## config.mk

```make
export PLATFORM = ihp-sg13g2
export DESIGN_NAME = rah_app_frame_echo_flat
export DESIGN_NICKNAME = d
export VERILOG_FILES = /design/src/rtl/rah_app_frame_echo_pkg.sv /design/src/rtl/rah_app_frame_echo_if.sv /design/src/rtl/rah_echo_fifo.sv /design/src/rtl/rah_app_frame_echo.sv /design/src/flat_wrapper.sv
export SDC_FILE = /design/constraint.sdc
export NUM_CORES = 1
export LEC_CHECK = 0
export ABC_AREA = 0
export BUFFER_PORTS_ARGS = -buffer_cell sg13g2_buf_2
export CORE_ASPECT_RATIO = 0.6
export CORE_UTILIZATION = 55
export DETAILED_ROUTE_END_ITERATION = 10
export GPL_TIMING_DRIVEN = 0
export PLACE_DENSITY = 0.78
export SLEW_MARGIN = 20
export SYNTH_ARGS = -nofsm -noshare
export SYNTH_HDL_FRONTEND = slang
export SYNTH_SLANG_ARGS = --single-unit
```

## constraint.sdc

```tcl
create_clock -name clk -period 3.6 [get_ports clk]
set_input_delay 0.18 -clock clk [delete_from_list [all_inputs] [get_ports clk]]
set_output_delay 0.18 -clock clk [all_outputs]
set_load 0.005 [all_outputs]
```

## src/rtl/rah_app_frame_echo_pkg.sv

```systemverilog
// Shared definitions for the RAH frame echo endpoint: FSM encodings, header fields, trailer format.
package rah_app_frame_echo_pkg;

  localparam int          RAH_DW      = 48;
  localparam int          HDR_N_W     = 16;
  localparam int          HDR_N_LSB   = 0;
  localparam logic [15:0] TRAILER_TAG = 16'hC5C5;

  localparam logic [2:0] ST_IDLE    = 3'd0;
  localparam logic [2:0] ST_HDR     = 3'd1;
  localparam logic [2:0] ST_PAYLOAD = 3'd2;
  localparam logic [2:0] ST_TRAILER = 3'd3;
  localparam logic [2:0] ST_DROP    = 3'd4;

  function automatic logic [RAH_DW-1:0] make_trailer(input logic [31:0] sum);
    return {TRAILER_TAG, sum};
  endfunction

endpackage

```

## src/rtl/rah_app_frame_echo_if.sv

```systemverilog
// Decoder read port plus encoder write port of the echo endpoint.
// master = echo endpoint side, slave = decoder/encoder side.
interface rah_app_frame_echo_if #(
  parameter int DATA_WIDTH = 48
);
  logic                  empty;
  logic                  rden;
  logic [DATA_WIDTH-1:0] datain;
  logic                  wr_full;
  logic                  wren;
  logic [DATA_WIDTH-1:0] dataout;

  modport master (input empty, output rden, input datain,
                  input wr_full, output wren, output dataout);
  modport slave  (output empty, input rden, output datain,
                  output wr_full, input wren, input dataout);
endinterface

```

## src/rtl/rah_echo_fifo.sv

```systemverilog
// Purpose: synchronous DEPTH x DW FIFO with occupancy count; head word visible combinationally.
// Latency: push visible at dout one cycle later when previously empty.
// Backpressure: push while full is ignored; pop while empty is ignored.
module rah_echo_fifo #(
  parameter  int DW    = 48,
  parameter  int DEPTH = 16,
  localparam int AW    = $clog2(DEPTH)
) (
  input  logic          clk,
  input  logic          rstn,
  input  logic          push,
  input  logic [DW-1:0] din,
  input  logic          pop,
  output logic [DW-1:0] dout,
  output logic [AW:0]   count,
  output logic          full,
  output logic          empty
);
  localparam logic [AW:0] DEPTH_C = DEPTH[AW:0];

  logic [DW-1:0] mem [DEPTH];
  logic [AW-1:0] wr_ptr, rd_ptr;
  logic          do_push, do_pop;

  assign do_push = push & ~full;
  assign do_pop  = pop & ~empty;
  assign full    = (count == DEPTH_C);
  assign empty   = (count == '0);
  assign dout    = mem[rd_ptr];

  always_ff @(posedge clk or negedge rstn) begin
    if (!rstn) begin
      wr_ptr <= '0;
      rd_ptr <= '0;
      count  <= '0;
    end else begin
      if (do_push) wr_ptr <= wr_ptr + AW'(1);
      if (do_pop)  rd_ptr <= rd_ptr + AW'(1);
      case ({do_push, do_pop})
        2'b10:   count <= count + (AW+1)'(1);
        2'b01:   count <= count - (AW+1)'(1);
        default: count <= count;
      endcase
    end
  end

  always_ff @(posedge clk) begin
    if (do_push) mem[wr_ptr] <= din;
  end

endmodule

```

## src/rtl/rah_app_frame_echo.sv

```systemverilog
// Purpose: echo RAH {header, N payload} frames with a {C5C5, sum32} trailer; oversize frames dropped (RAH_ECHO_STATS_EN adds counters).
// Latency: header capture to first wren is 2 cycles with an empty FIFO and wr_full low.
// Backpressure: wr_full stalls output pops; reads stall while FIFO count plus the in-flight read reaches FIFO_DEPTH-1.
module rah_app_frame_echo
  import rah_app_frame_echo_pkg::*;
#(
  parameter int DATA_WIDTH = 48,
  parameter int MAX_WORDS  = 256,
  parameter int FIFO_DEPTH = 16
) (
  input  logic                 clk,
  input  logic                 rstn,
  rah_app_frame_echo_if.master app,
  output logic                 busy,
  output logic                 err_ovf
`ifdef RAH_ECHO_STATS_EN
  ,
  output logic [15:0]          pkt_cnt,
  output logic [15:0]          drop_cnt
`endif
);
  localparam int                 CW       = $clog2(FIFO_DEPTH) + 1;
  localparam logic [CW-1:0]      RD_LIMIT = CW'(FIFO_DEPTH - 1);
  localparam logic [HDR_N_W-1:0] MAX_N    = HDR_N_W'(MAX_WORDS);
  localparam logic [HDR_N_W-1:0] ONE_N    = HDR_N_W'(1);

  logic [2:0]            state, state_nxt;
  logic                  rden_q, cap_q, rden_nxt;
  logic [HDR_N_W-1:0]    cnt, hdr_n;
  logic [31:0]           sum;
  logic                  fifo_push, fifo_pop, fifo_full, fifo_empty;
  logic [DATA_WIDTH-1:0] fifo_din, fifo_dout;
  logic [CW-1:0]         fifo_count, inflight;
  logic                  room;
  logic                  wren_q;
  logic [DATA_WIDTH-1:0] dout_q;

  assign hdr_n    = app.datain[HDR_N_LSB +: HDR_N_W];
  assign inflight = {{(CW-1){1'b0}}, rden_q | cap_q};
  assign room     = (fifo_count + inflight) < RD_LIMIT;

  // Only one read outstanding; at a capture, the word being captured still counts against cnt.
  always_comb begin
    rden_nxt = 1'b0;
    if (!app.empty && !rden_q && room) begin
      case (state)
        ST_IDLE:             rden_nxt = 1'b1;
        ST_HDR:              rden_nxt = cap_q && (hdr_n != '0);
        ST_PAYLOAD, ST_DROP: rden_nxt = cnt > {{(HDR_N_W-1){1'b0}}, cap_q};
        default:             rden_nxt = 1'b0;
      endcase
    end
  end

  always_comb begin
    state_nxt = state;
    fifo_push = 1'b0;
    fifo_din  = app.datain;
    case (state)
      ST_IDLE: if (rden_nxt) state_nxt = ST_HDR;
      ST_HDR: begin
        if (cap_q) begin
          if (hdr_n > MAX_N) begin
            state_nxt = ST_DROP;
          end else begin
            fifo_push = 1'b1;
            state_nxt = (hdr_n == '0) ? ST_TRAILER : ST_PAYLOAD;
          end
        end
      end
      ST_PAYLOAD: begin
        if (cap_q) begin
          fifo_push = 1'b1;
          if (cnt == ONE_N) state_nxt = ST_TRAILER;
        end
      end
      ST_TRAILER: begin
        if (!fifo_full) begin
          fifo_push = 1'b1;
          fifo_din  = make_trailer(sum);
          state_nxt = ST_IDLE;
        end
      end
      ST_DROP: if (cap_q && cnt == ONE_N) state_nxt = ST_IDLE;
      default: state_nxt = ST_IDLE;
    endcase
  end

  always_ff @(posedge clk or negedge rstn) begin
    if (!rstn) begin
      state   <= ST_IDLE;
      rden_q  <= 1'b0;
      cap_q   <= 1'b0;
      cnt     <= '0;
      sum     <= '0;
      err_ovf <= 1'b0;
    end else begin
      state   <= state_nxt;
      rden_q  <= rden_nxt;
      cap_q   <= rden_q;
      err_ovf <= 1'b0;
      if (cap_q) begin
        case (state)
          ST_HDR: begin
            cnt     <= hdr_n;
            sum     <= '0;
            err_ovf <= (hdr_n > MAX_N);
          end
          ST_PAYLOAD: begin
            cnt <= cnt - ONE_N;
            sum <= sum + app.datain[31:0];
          end
          ST_DROP: cnt <= cnt - ONE_N;
          default: cnt <= cnt;
        endcase
      end
    end
  end

  rah_echo_fifo #(
    .DW    (DATA_WIDTH),
    .DEPTH (FIFO_DEPTH)
  ) u_fifo (
    .clk   (clk),
    .rstn  (rstn),
    .push  (fifo_push),
    .din   (fifo_din),
    .pop   (fifo_pop),
    .dout  (fifo_dout),
    .count (fifo_count),
    .full  (fifo_full),
    .empty (fifo_empty)
  );

  // dataout is registered alongside wren and held at zero between writes.
  assign fifo_pop = !fifo_empty && !app.wr_full;

  always_ff @(posedge clk or negedge rstn) begin
    if (!rstn) begin
      wren_q <= 1'b0;
      dout_q <= '0;
    end else begin
      wren_q <= fifo_pop;
      dout_q <= fifo_pop ? fifo_dout : '0;
    end
  end

  assign app.rden    = rden_q;
  assign app.wren    = wren_q;
  assign app.dataout = dout_q;
  assign busy        = (state != ST_IDLE) || !fifo_empty;

`ifdef RAH_ECHO_STATS_EN
  always_ff @(posedge clk or negedge rstn) begin
    if (!rstn) begin
      pkt_cnt  <= '0;
      drop_cnt <= '0;
    end else begin
      if (state == ST_TRAILER && !fifo_full) pkt_cnt <= pkt_cnt + 16'd1;
      if (err_ovf) drop_cnt <= drop_cnt + 16'd1;
    end
  end
`endif

endmodule
```

## src/flat_wrapper.sv

```systemverilog
// flat-port wrapper written by rule: the top's interface ports become plain ports
module rah_app_frame_echo_flat import rah_app_frame_echo_pkg::*;
#(
  parameter int DATA_WIDTH = 48,
  parameter int MAX_WORDS  = 256,
  parameter int FIFO_DEPTH = 16
)
  (clk, rstn, busy, err_ovf, app_empty, app_rden, app_datain, app_wr_full, app_wren, app_dataout);
  rah_app_frame_echo_if #(.DATA_WIDTH(DATA_WIDTH)) app_i ();
  input  logic clk;
  input  logic rstn;
  output logic busy;
  output logic err_ovf;
  input wire logic [$bits(app_i.empty)-1:0] app_empty;
  output wire logic [$bits(app_i.rden)-1:0] app_rden;
  input wire logic [$bits(app_i.datain)-1:0] app_datain;
  input wire logic [$bits(app_i.wr_full)-1:0] app_wr_full;
  output wire logic [$bits(app_i.wren)-1:0] app_wren;
  output wire logic [$bits(app_i.dataout)-1:0] app_dataout;
  assign app_i.empty = app_empty;
  assign app_rden = app_i.rden;
  assign app_i.datain = app_datain;
  assign app_i.wr_full = app_wr_full;
  assign app_wren = app_i.wren;
  assign app_dataout = app_i.dataout;
  rah_app_frame_echo #(.DATA_WIDTH(DATA_WIDTH), .MAX_WORDS(MAX_WORDS), .FIFO_DEPTH(FIFO_DEPTH)) u_core (.clk(clk), .rstn(rstn), .app(app_i), .busy(busy), .err_ovf(err_ovf));
endmodule
```

==> metrics.md, run 1 <==
| Metric | Value |
|---|---|
| Status | finished, violations left |
| Failing checks | fanout limit |
| Cell repeated most along the worst path | buf_1 |
| FILL cells | 6272 |
| Initial Util | 55.6% |
| Fin cells | 5198 |
| Sw frac | 19.7% |
| Drt drc | 0 |
| Initial antenna violation count | 4 |
| Slew @ Worst Pin | 0.627 ns |
| Hold Path Class | input port to flip-flop |
| Core Rows | 76 |
| P_int | 22200 µW |
| ANT cells | 0 |
| Flop pwr share | 49.7% |
| Final worst slack | 0.684 ns |
| Ports | 104 |
| Startpoint Class | flip-flop |
| PwrDens | 302 nW/µm² |
| Power, Total | 27700 µW |
| Area share of the largest cell type after synthesis | 56.2% |
| Sequential area share after synthesis | 56.2% |
| Post-CTS Resized | 0 |
| Vias in the first global route | 34300 |
| Area Growth Syn to Fin | 18.8% |
| Crit path max fanout | 8 |
| Fin nets | 5250 |
| Area leader, netlist | dfrbpq_1 |
| Gr ovfl total | 0 |
| RSZ-0062 raised after global routing | no |
| Critical Path Max Stage Delay | 0.34 ns |
| H-tree depth | 4 |
| Count of different cell masters after synthesis | 39 |
| Post-DRT Antenna Nets | 0 |
| WL final | 197000 µm |
| CP endpoint | u_core.u_fifo.mem[2][38] |
| Worst flop-to-flop path endpoint | u_core.u_fifo.mem[2][38] |
| Net Sw Power | 5450 µW |
| VDD IR max | 8.63 mV |
| Worst Reg-to-Reg Cells | 15 |
| Final max-slew violation count | 0 |
| First-pass GRT wire length | 283000 µm |
| Largest cells by area after synthesis | dfrbpq_1 (56%), mux4_1 (12%), o21ai_1 (10%) |
| CORE AREA | 139000 µm² |
| Most frequent cells in the layout | dfrbpq_1 (884), nand2_1 (872), o21ai_1 (865) |
| Top FF cell, synth | dfrbpq_1 |
| Yosys warnings | 1 |
| Gate Count Post-Synth | 3902 |
| Vias | 33500 |
| CTS sink count | 884 |
| Latest clock arrival within the worst-skew pair | 0.36 ns |
| Clk pwr share | 29.3% |
| GRT Max-Usage Layer | Metal3 |
| GPL Wtd Cong | 0.470 |
| Metal2 Use GR | 28.2% |
| Max-fanout violation count | 1 |
| CP Data Arrival Time | 3.13 ns |
| Cell-by-cell trace of the critical path | buf_2 > buf_1 > nor4_1 > nand2_1 > nand2_1 > nor2_1 > buf_4 > buf_1 > buf_2 > buf_1 > nor2_1 > buf_2 > buf_1 > buf_1 > o21ai_1 |
| DR pass1 iterations | 6 |
| Root buffer cell | buf_16 |
| Die height | 325 µm |
| TritonCTS clock tree | built |
| GRT Resource Usage Total | 14.7% |
| Wire length per cell | 37.9 µm |
| Hold Vio Cnt, Final | 0 |
| Die Span X | 518 µm |
| Mean Syn Cell Area | 19.8 µm² |
| Worst Setup SP | u_core.u_fifo.count[0] |
| Via-to-Cell Ratio | 6.44 |
| Fin crit period | 2.92 ns |
| Largest net degree at the start of global routing | 17 |
| Tap cell count | 0 |
| FF+latch count, synth | 884 |
| Grt Metal4 use | 0.458% |
| Pleak | 3.56 µW |
| Slew HR | 75.0% |
| Critical path class | flip-flop to flip-flop |
| Clk_skew | 0.0283 ns |
| R2R setup slack | 0.68 ns |
| RR Startpoint | u_core.u_fifo.count[0] |
| DR iter-0 viols | 2261 |
| Placed insts | 5066 |
| Max cap viols | 0 |
| Cts bufs inserted | 128 |
| Post-route setup TNS | 0 ns |
| Achievable Freq | 343 MHz |
| Clock buffer depth | 3 |
| Hold_ws | 0.0678 ns |
| Dpl hpwl | 157000 µm |
| Power share of the combinational group | 21.0% |
| Max stage delay cell, worst path | nor2_1 |
| # setup viols final | 0 |
| Post-synthesis cell area | 77100 µm² |
| GR Layer Usage Metal3 | 29.3% |
| Commonest non-fill, non-tap cell in the layout | dfrbpq_1 |
| Final Cycle Share | 81.0% |
| Pre-CTS WS | 0.642 ns |
| Fraction of layout cells with a size suffix above 1 | 9.45% |
| PortBufs | 73 |
| CP required | 3.82 ns |
| Die footprint | 168000 µm² |
| CP Capture Type | flip-flop |
| Clk pin slew, worst setup/hold paths | 0.03 ns |
[flip-flops by register name, summed over array words and instances, names as in the netlist, 3 cells and up]
signal / count
u_core.u_fifo.mem: 768
u_core.app.dataout: 48
u_core.u_fifo.rd_ptr: 4
u_core.sum: 32
u_core.state: 3
u_core.cnt: 16
u_core.u_fifo.wr_ptr: 4
u_core.u_fifo.count: 5
[kinds of logic (layout without fill, tap and decap cells)]
group | count (synthesis) | count (layout) | share of synthesized area (%)
other cells | 1 | 768 | 0.00941
simple gates | 1210 | 1210 | 12.3
flops | 884 | 884 | 56.2
mux | 248 | 248 | 12.0
compound gates | 1007 | 1007 | 12.0
buf+inv | 504 | 1033 | 6.54
xor+xnor | 48 | 48 | 0.904
[Yosys cell counts, drive strengths merged (15+ instances only)]
master and n:
dfrbpq 884, nand2 875, o21ai 865, buf 464, mux4 240, a21oi 101, and2 88, nor2 81
nand3 42, inv 40, xnor2 34, nor3 27, a22oi 16, a21o 15, nand4 15
[final cells by class]
| class | count | area (µm²) | share of cell area, % |
|---|---|---|---|
| tie cells | 768 | 5570 | 6.09 |
| clock inverters | 1 | 10.9 | 0.0119 |
| flip-flops and latches | 884 | 43300 | 47.3 |
| plain buffers | 464 | 4820 | 5.27 |
| multi-input cells | 2513 | 28800 | 31.4 |
| repair buffers | 399 | 3050 | 3.33 |
| clock buffers | 129 | 5850 | 6.39 |
| inverters | 40 | 218 | 0.238 |
[timing repair]
item | CTS | global route
hold buffers | 2 | 0
endpoints found under the hold margin | 2 | 0
setup buffers | 0 | 0
endpoints found under the setup margin | 0 | 0
[per-stage QoR]
stage | instance area, µm² | util [%]
2_1_floorplan | 82700 | -
3_3_place_gp | 83300 | 60.1
3_5_place_dp | 85700 | 61.8
4_1_cts | 91600 | 66.0
5_1_grt | 91600 | 66.0
6_report | 91600 | 66.0
[critical path, delay by kind of cell (launching register included)]
family | cells | cell delay (ns)
compound gates | 1 | 0.11
simple gates | 5 | 0.98
flops | 1 | 0.17
buf+inv | 9 | 1.51
[how the worst min path moves through the flow]
stage | start | to | slack, ns | cells after the start
finish | app_datain[14] | u_core.sum[14] | 0.07 | 3
detailed placement | u_core.app.rden | u_core.cap_q | 0.22 | 0
global placement | u_core.app.rden | u_core.cap_q | 0.21 | 0
CTS | app_datain[12] | u_core.sum[12] | 0.01 | 4
global route | app_datain[6] | u_core.cnt[6] | 0.009 | 3
floorplan | u_core.app.rden | u_core.cap_q | 0.21 | 0
[metal layers]
metal,share of wire [%],wire length (µm),up-vias
Metal1,-,-,16200
Metal2,41,81600,16000
Metal3,54,105000,1140
Metal4,3.8,7400,104
Metal5,1.3,2560,-
[power by group through the flow]
stage / combinational [µW] / clock [µW] / sequential, µW
floorplan: 4460 / 0 / 13800
finish: 5800 / 8120 / 13800
detailed placement: 5640 / 0 / 13900
CTS: 5670 / 8070 / 13800
global placement: 5400 / 0 / 13900
global route: 5970 / 8400 / 13800
(Power assumes the default switching activity.)
==> run 2: changes to the inputs <==
--- a/config.mk
+++ b/config.mk
@@ -11,7 +11,7 @@
 export CORE_UTILIZATION = 55
 export DETAILED_ROUTE_END_ITERATION = 10
 export GPL_TIMING_DRIVEN = 0
-export PLACE_DENSITY = 0.78
+export PLACE_DENSITY = 0.81
 export SLEW_MARGIN = 20
 export SYNTH_ARGS = -nofsm -noshare
 export SYNTH_HDL_FRONTEND = slang
==> constraint.sdc (replaced) <==
create_clock -name clk -period 2.4 [get_ports clk]
set_input_delay 0.12 -clock clk [delete_from_list [all_inputs] [get_ports clk]]
set_output_delay 0.12 -clock clk [all_outputs]
set_load 0.005 [all_outputs]
==> run 2 against run 1 <==
Compared with the run above:
- the flow still finishes with violations (fanout limit)
- first-iteration DRC count is 10% higher
- utilization is 0.33 points higher
- global-route usage up 0.29 points
- final cell count grew 0.19%
- clock power up 51%
- non-clock buffer count increased by 10
- routed wire length increased by 2.0%
- combinational power increased by 52%
- critical path type unchanged
- critical endpoint is now u_core.u_fifo.mem[9][30]
==> metrics.md, run 2 (synthesized netlist as in run 1, its figures left out) <==
| Metric | Value |
|---|---|
| Hold Path Stages | 3 |
| Area Growth Syn to Fin | 19.4% |
| GPL Wtd Cong | 0.473 |
| Hold Path Class | input port to flip-flop |
| ANT cells | 0 |
| Worst Reg-to-Reg Cells | 16 |
| Via-to-Cell Ratio | 6.47 |
| Initial Util | 55.6% |
| Startpoint Class | flip-flop |
| PortBufs | 73 |
| PwrDens | 453 nW/µm² |
| Slew @ Worst Pin | 0.598 ns |
| Die height | 325 µm |
| Initial antenna violation count | 2 |
| Most frequent cells in the layout | dfrbpq_1 (884), nand2_1 (869), o21ai_1 (865) |
| TritonCTS clock tree | built |
| Net Sw Power | 8310 µW |
| Achievable Freq | 429 MHz |
| Final worst slack | 0.0695 ns |
| DR pass1 iterations | 5 |
| Hold_ws | 0.0756 ns |
| Die Span X | 518 µm |
| Vias | 33700 |
| First-pass GRT wire length | 288000 µm |
| Clk pwr share | 29.4% |
| Fin nets | 5260 |
| Fin crit period | 2.33 ns |
| Status | finished, violations left |
| Ports | 104 |
| Biggest register | u_core.u_fifo.mem |
| GRT Resource Usage Total | 15.0% |
| FILL cells | 6160 |
| Root buffer cell | buf_16 |
| Pre-CTS WS | -0.541 ns |
| Levels on crit path | 16 |
| Commonest non-fill, non-tap cell in the layout | dfrbpq_1 |
| Worst path bufs/invs | 9 |
| Clock buffer depth | 3 |
| Core Rows | 76 |
| Placed insts | 5065 |
| Cell-by-cell trace of the critical path | buf_2 > buf_1 > nor4_2 > nand2_2 > inv_1 > nor3_2 > buf_4 > nand2_1 > nor2_2 > nand2_1 > buf_2 > buf_4 > buf_1 > buf_4 > buf_2 > o21ai_1 |
| Hold Path Origin | app_datain[37] |
| Delay-heaviest family, CP | buffers and inverters |
| Vias in the first global route | 34400 |
| Clk_skew | 0.0188 ns |
| Dpl hpwl | 159000 µm |
| Max-fanout violation count | 1 |
| Critical Path Max Stage Delay | 0.24 ns |
| WL final | 201000 µm |
| Wire length per cell | 38.6 µm |
| Fraction of layout cells with a size suffix above 1 | 11.2% |
| Power share of the combinational group | 21.1% |
| P_int | 33400 µW |
| Fin cells | 5208 |
| Die footprint | 168000 µm² |
| H-tree depth | 4 |
| CTS sink count | 884 |
| Sw frac | 19.9% |
| VDD IR max | 46.0 mV |
| Worst Setup SP | u_core.u_fifo.count[0] |
| Latest clock arrival within the worst-skew pair | 0.36 ns |
| Drt drc | 0 |
| Max cap viols | 0 |
| Clk pin slew, worst setup/hold paths | 0.03 ns |
| Critical path class | flip-flop to flip-flop |
| Post-DRT Antenna Nets | 0 |
| Gr ovfl total | 0 |
| # setup viols final | 0 |
| Cts bufs inserted | 128 |
| Failing checks | fanout limit |
| CORE AREA | 139000 µm² |
| CP Data Arrival Time | 2.55 ns |
| Final Cycle Share | 97.1% |
| DR iter-0 viols | 2487 |
| Post-route setup TNS | 0 ns |
| Tap cell count | 0 |
| Flop pwr share | 49.5% |
| CP required | 2.62 ns |
| Final max-slew violation count | 0 |
| Max reg flops | 768 |
| Crit path max fanout | 8 |
| Largest net degree at the start of global routing | 17 |
| CP Capture Type | flip-flop |
| Pleak | 3.56 µW |
| Hold Vio Cnt, Final | 0 |
| Max stage delay cell, worst path | buf_1 |
| RR Startpoint | u_core.u_fifo.count[0] |
| Slew HR | 76.2% |
[run 2: changes by cell type in the layout (fill, tap and decap cells not counted), sizes merged]
cell	delta
buf	-1
dlygate4sd3	+11
[run 2: path summary, 6_finish.rpt]
check | end | slack (ns)
worst max-delay path | u_core.u_fifo.mem[9][30] | 0.07
worst min-delay path | u_core.u_fifo.mem[12][37] | 0.08
worst max register to register | u_core.u_fifo.mem[9][30] | 0.07
worst min register to register | u_core.cap_q | 0.22
max in group asynchronous | u_core.app.dataout[44] | 1.19
min in group asynchronous | u_core.app.dataout[2] | 0.25
[run 2: layout make-up]
type	count	area (µm²)	share of cell area (%)
flip-flops and latches	884	43300	47.0
plain buffers	462	4850	5.27
clock buffers	129	5850	6.36
multi-input cells	2513	28800	31.3
clock inverters	1	10.9	0.0118
inverters	40	218	0.237
repair buffers	411	3430	3.73
tie cells	768	5570	6.06
[run 2: per-stage QoR]
| step | area [µm²] | total power [µW] | util, % |
|---|---|---|---|
| after floorplan | 82700 | 27500 | - |
| after global placement | 83300 | 28900 | 60.1 |
| after detailed placement | 85700 | 29300 | 61.8 |
| after CTS | 91900 | 41300 | 66.2 |
| after global routing | 92000 | 42300 | 66.4 |
| final | 92000 | 41700 | 66.4 |
[run 2: repair_timing]
| item | in CTS | in global routing |
|---|---|---|
| setup buffers | 0 | 2 |
| hold buffers | 13 | 0 |
| setup endpoints to repair | 443 | 397 |
| endpoints found under the hold margin | 12 | 0 |
| resized for setup | 36 | 69 |
| pin swaps | 1 | 4 |
[run 2: worst reg2reg max path, stage by stage, from the launching register on]
cell	delay, ns
dfrbpq_1	0.16
buf_2	0.08
buf_1	0.13
nor4_2	0.23
nand2_2	0.13
inv_1	0.06
nor3_2	0.04
buf_4	0.13
nand2_1	0.09
nor2_2	0.06
nand2_1	0.04
buf_2	0.15
buf_4	0.15
buf_1	0.24
buf_4	0.21
buf_2	0.20
o21ai_1	0.10
[run 2: routing by layer]
| layer | routed length, µm | share of wire (%) | GRT usage [%] |
|---|---|---|---|
| Metal2 | 82100 | 41 | 28.9 |
| Metal3 | 107000 | 53 | 29.5 |
| Metal4 | 8400 | 4.2 | 0.472 |
| Metal5 | 3400 | 1.7 | 0.862 |
[run 2: power by group through the flow]
stage	registers, µW	clock network [µW]	logic, µW
5_1_grt	20700	12600	9010
3_3_place_gp	20800	0	8080
6_report	20700	12300	8790
2_1_floorplan	20800	0	6680
3_5_place_dp	20800	0	8470
4_1_cts	20600	12100	8530
==> run 3: changes to the inputs <==
--- a/config.mk
+++ b/config.mk
@@ -5,12 +5,12 @@
 export SDC_FILE = /design/constraint.sdc
 export NUM_CORES = 1
 export LEC_CHECK = 0
-export ABC_AREA = 0
+export ABC_AREA = 1
 export BUFFER_PORTS_ARGS = -buffer_cell sg13g2_buf_2
 export CORE_ASPECT_RATIO = 0.6
 export CORE_UTILIZATION = 55
 export DETAILED_ROUTE_END_ITERATION = 10
-export GPL_TIMING_DRIVEN = 0
+export GPL_TIMING_DRIVEN = 1
 export PLACE_DENSITY = 0.81
 export SLEW_MARGIN = 20
 export SYNTH_ARGS = -nofsm -noshare
==> run 3 against run 2 <==
Compared with the run above:
- the flow finishes with violations (fanout limit, setup timing)
- final area increased by 1.8%
- clock skew decreased by 0.00099 ns
- power increased by 46%
- clock power about the same
- worst setup slack got worse by 0.84 ns
- synthesized area decreased by 1.1%
- critical path type unchanged
- largest cell class unchanged
- largest power group unchanged
==> metrics.md, run 3 <==
| Metric | Value |
|---|---|
| CP Capture Type | flip-flop |
| Pleak | 3.36 µW |
| Most numerous cell in the Yosys netlist | dfrbpq_1 |
| Tap cell count | 0 |
| Die Span X | 516 µm |
| Startpoint Class | flip-flop |
| Hold_ws | 0.102 ns |
| Latest clock arrival within the worst-skew pair | 0.36 ns |
| CP Data Arrival Time | 3.38 ns |
| PwrDens | 648 nW/µm² |
| Area share of the largest cell type after synthesis | 56.8% |
| Initial Util | 56.0% |
| Count of different cell masters after synthesis | 29 |
| Final worst slack | -0.774 ns |
| Wire length per cell | 30.9 µm |
| H-tree depth | 4 |
| Failing checks | fanout limit, setup timing |
| Largest cells by area after synthesis | dfrbpq_1 (57%), mux2_1 (14%), o21ai_1 (5.8%) |
| Drt drc | 0 |
| Mean Syn Cell Area | 18.1 µm² |
| Max cap viols | 0 |
| Hold Vio Cnt, Final | 0 |
| Post-synthesis cell area | 76200 µm² |
| Post-DRT Antenna Nets | 0 |
| Util after Layout | 68.9% |
| DR iter-0 viols | 2602 |
| Post-route setup TNS | -8.58 ns |
| RR Startpoint | u_core.sum[1] |
| RSZ-0062 raised after global routing | yes |
| Fraction of layout cells with a size suffix above 1 | 9.20% |
| Final Cycle Share | 132% |
| Clk pin slew, worst setup/hold paths | 0.03 ns |
| TritonCTS clock tree | built |
| Die height | 323 µm |
| Crit path max fanout | 3 |
| Clock buffer depth | 3 |
| Post-synth top cells | dfrbpq_1 (884), mux2_1 (573), o21ai_1 (490) |
| Main combinational cell family by area after synthesis | multiplexers |
| Post-synthesis compound-gate area fraction | 11.9% |
| Final max-slew violation count | 0 |
| Sequential area share after synthesis | 56.8% |
| Via-to-Cell Ratio | 6.19 |
| Ports | 104 |
| GRT Resource Usage Total | 13.2% |
| Commonest non-fill, non-tap cell in the layout | dfrbpq_1 |
| Slew HR | 72.2% |
| Levels on crit path | 38 |
| DR pass1 iterations | 5 |
| Max-fanout violation count | 1 |
| Largest net degree at the start of global routing | 17 |
| Synthesized-area fraction occupied by xor and xnor cells | 0.209% |
| Max reg flops | 768 |
| R2R setup slack | -0.77 ns |
| Area leader, netlist | dfrbpq_1 |
| Power, Total | 60800 µW |
| Max stage delay cell, worst path | dfrbpq_2 |
| Fin nets | 5714 |
| Biggest register | u_core.u_fifo.mem |
| Critical path class | flip-flop to flip-flop |
| Gate Count Post-Synth | 4211 |
| Fin cells | 5662 |
| Slew @ Worst Pin | 0.698 ns |
| Fin crit period | 3.17 ns |
| CORE AREA | 136000 µm² |
| Placed insts | 5324 |
| Cell repeated most along the worst path | buf_1 |
| Most frequent cells in the layout | dfrbpq_1 (882), tiehi (768), buf_1 (638) |
| Worst Reg-to-Reg Cells | 38 |
| Achievable Freq | 315 MHz |
| VDD IR max | 18.8 mV |
| Core Rows | 75 |
| ANT cells | 0 |
| Yosys warnings | 1 |
| CTS sink count | 884 |
| Die footprint | 167000 µm² |
| PortBufs | 103 |
| Clk_skew | 0.0178 ns |
| FF+latch count, synth | 884 |
| Vias | 35100 |
| Worst path bufs/invs | 34 |
| Hold Path Class | input port to asynchronous set/reset pin |
| Critical Path Max Stage Delay | 0.20 ns |
| Simple-gate area share of the yosys netlist | 11.0% |
| Delay-heaviest family, CP | buffers and inverters |
| Gr ovfl total | 0 |
| Vias in the first global route | 35400 |
| Top FF cell, synth | dfrbpq_1 |
| First-pass GRT wire length | 261000 µm |
| Status | finished, violations left |
| # setup viols final | 20 |
| Area Growth Syn to Fin | 22.9% |
| Cts bufs inserted | 128 |
| CP required | 2.61 ns |
| WL final | 175000 µm |
| Worst flop-to-flop path endpoint | u_core.sum[1] |
| Dpl hpwl | 121000 µm |
| Initial antenna violation count | 1 |
| Root buffer cell | buf_16 |
| GPL Wtd Cong | 0.453 |
| Portion of netlist area occupied by mux cells | 13.6% |
-- run 3: changes by cell type in the layout (fill, tap and decap cells not counted), sizes merged, moves of 84 or more --
| cell | before | now |
|---|---|---|
| nand2 | 875 | 520 |
| buf | 989 | 1073 |
| mux4 | 240 | 0 |
| inv | 41 | 337 |
| a21oi | 101 | 407 |
| and2 | 88 | 1 |
| o21ai | 865 | 490 |
| nand3 | 42 | 328 |
| mux2 | 8 | 573 |
-- run 3: logic make-up after synthesis --
kind of cell / Yosys count
flip-flops: 884
other: 1
buffers and inverters: 735
AND/OR/NAND/NOR: 1027
AO/OA/AOI/OAI: 980
multiplexers: 573
XOR/XNOR: 11
-- run 3: per-layer routing --
metal	wire (µm)	part of all wire (%)	GRT usage (%)	vias up
Metal1	-	-	-	17100
Metal2	83200	48	30.3	16200
Metal3	79100	45	22.0	1710
Metal4	12500	7.1	1.46	42
Metal5	309	0.18	0	-
-- run 3: stage by stage --
| stage | instance area (µm²) | setup WS [ns] |
|---|---|---|
| final | 93700 | -0.774 |
| after global routing | 93700 | -0.913 |
| after CTS | 93400 | -0.165 |
| after detailed placement | 85900 | -0.263 |
| after global placement | 85900 | -0.170 |
| after floorplan | 81800 | 0.0909 |
-- run 3: worst max path at each step --
stage	from	endpoint	slack [ns]
after CTS	u_core.sum[0]	u_core.sum[30]	-0.17
after floorplan	u_core.sum[0]	u_core.sum[30]	0.09
final	u_core.sum[1]	u_core.sum[1]	-0.77
after detailed placement	u_core.sum[0]	u_core.sum[30]	-0.26
after global placement	u_core.sum[0]	u_core.sum[30]	-0.17
after global routing	u_core.sum[1]	u_core.sum[1]	-0.91
-- run 3: area by class of cell --
| class | count | area [µm²] |
|---|---|---|
| sequential | 884 | 43300 |
| fill | 5851 | 42400 |
| multi-input combinational | 2591 | 28300 |
| timing repair buffer | 953 | 8870 |
| clock buffer | 129 | 5850 |
| tie | 768 | 5570 |
| inverter | 336 | 1840 |
| clock inverter | 1 | 10.9 |
-- run 3: report_power, final --
| group | total, µW | internal [µW] | switching (µW) |
|---|---|---|---|
| logic | 17800 | 7200 | 10600 |
| clock network | 12100 | 7800 | 4340 |
| registers | 30900 | 28700 | 2210 |
-- run 3: repair_timing --
action | in CTS | in global routing
gates resized for setup | 15 | 77
pin swaps | 11 | 22
setup buffers | 200 | 71
hold endpoints to repair | 10 | 0
endpoints found under the setup margin | 6 | 737
hold buffers | 9 | 0
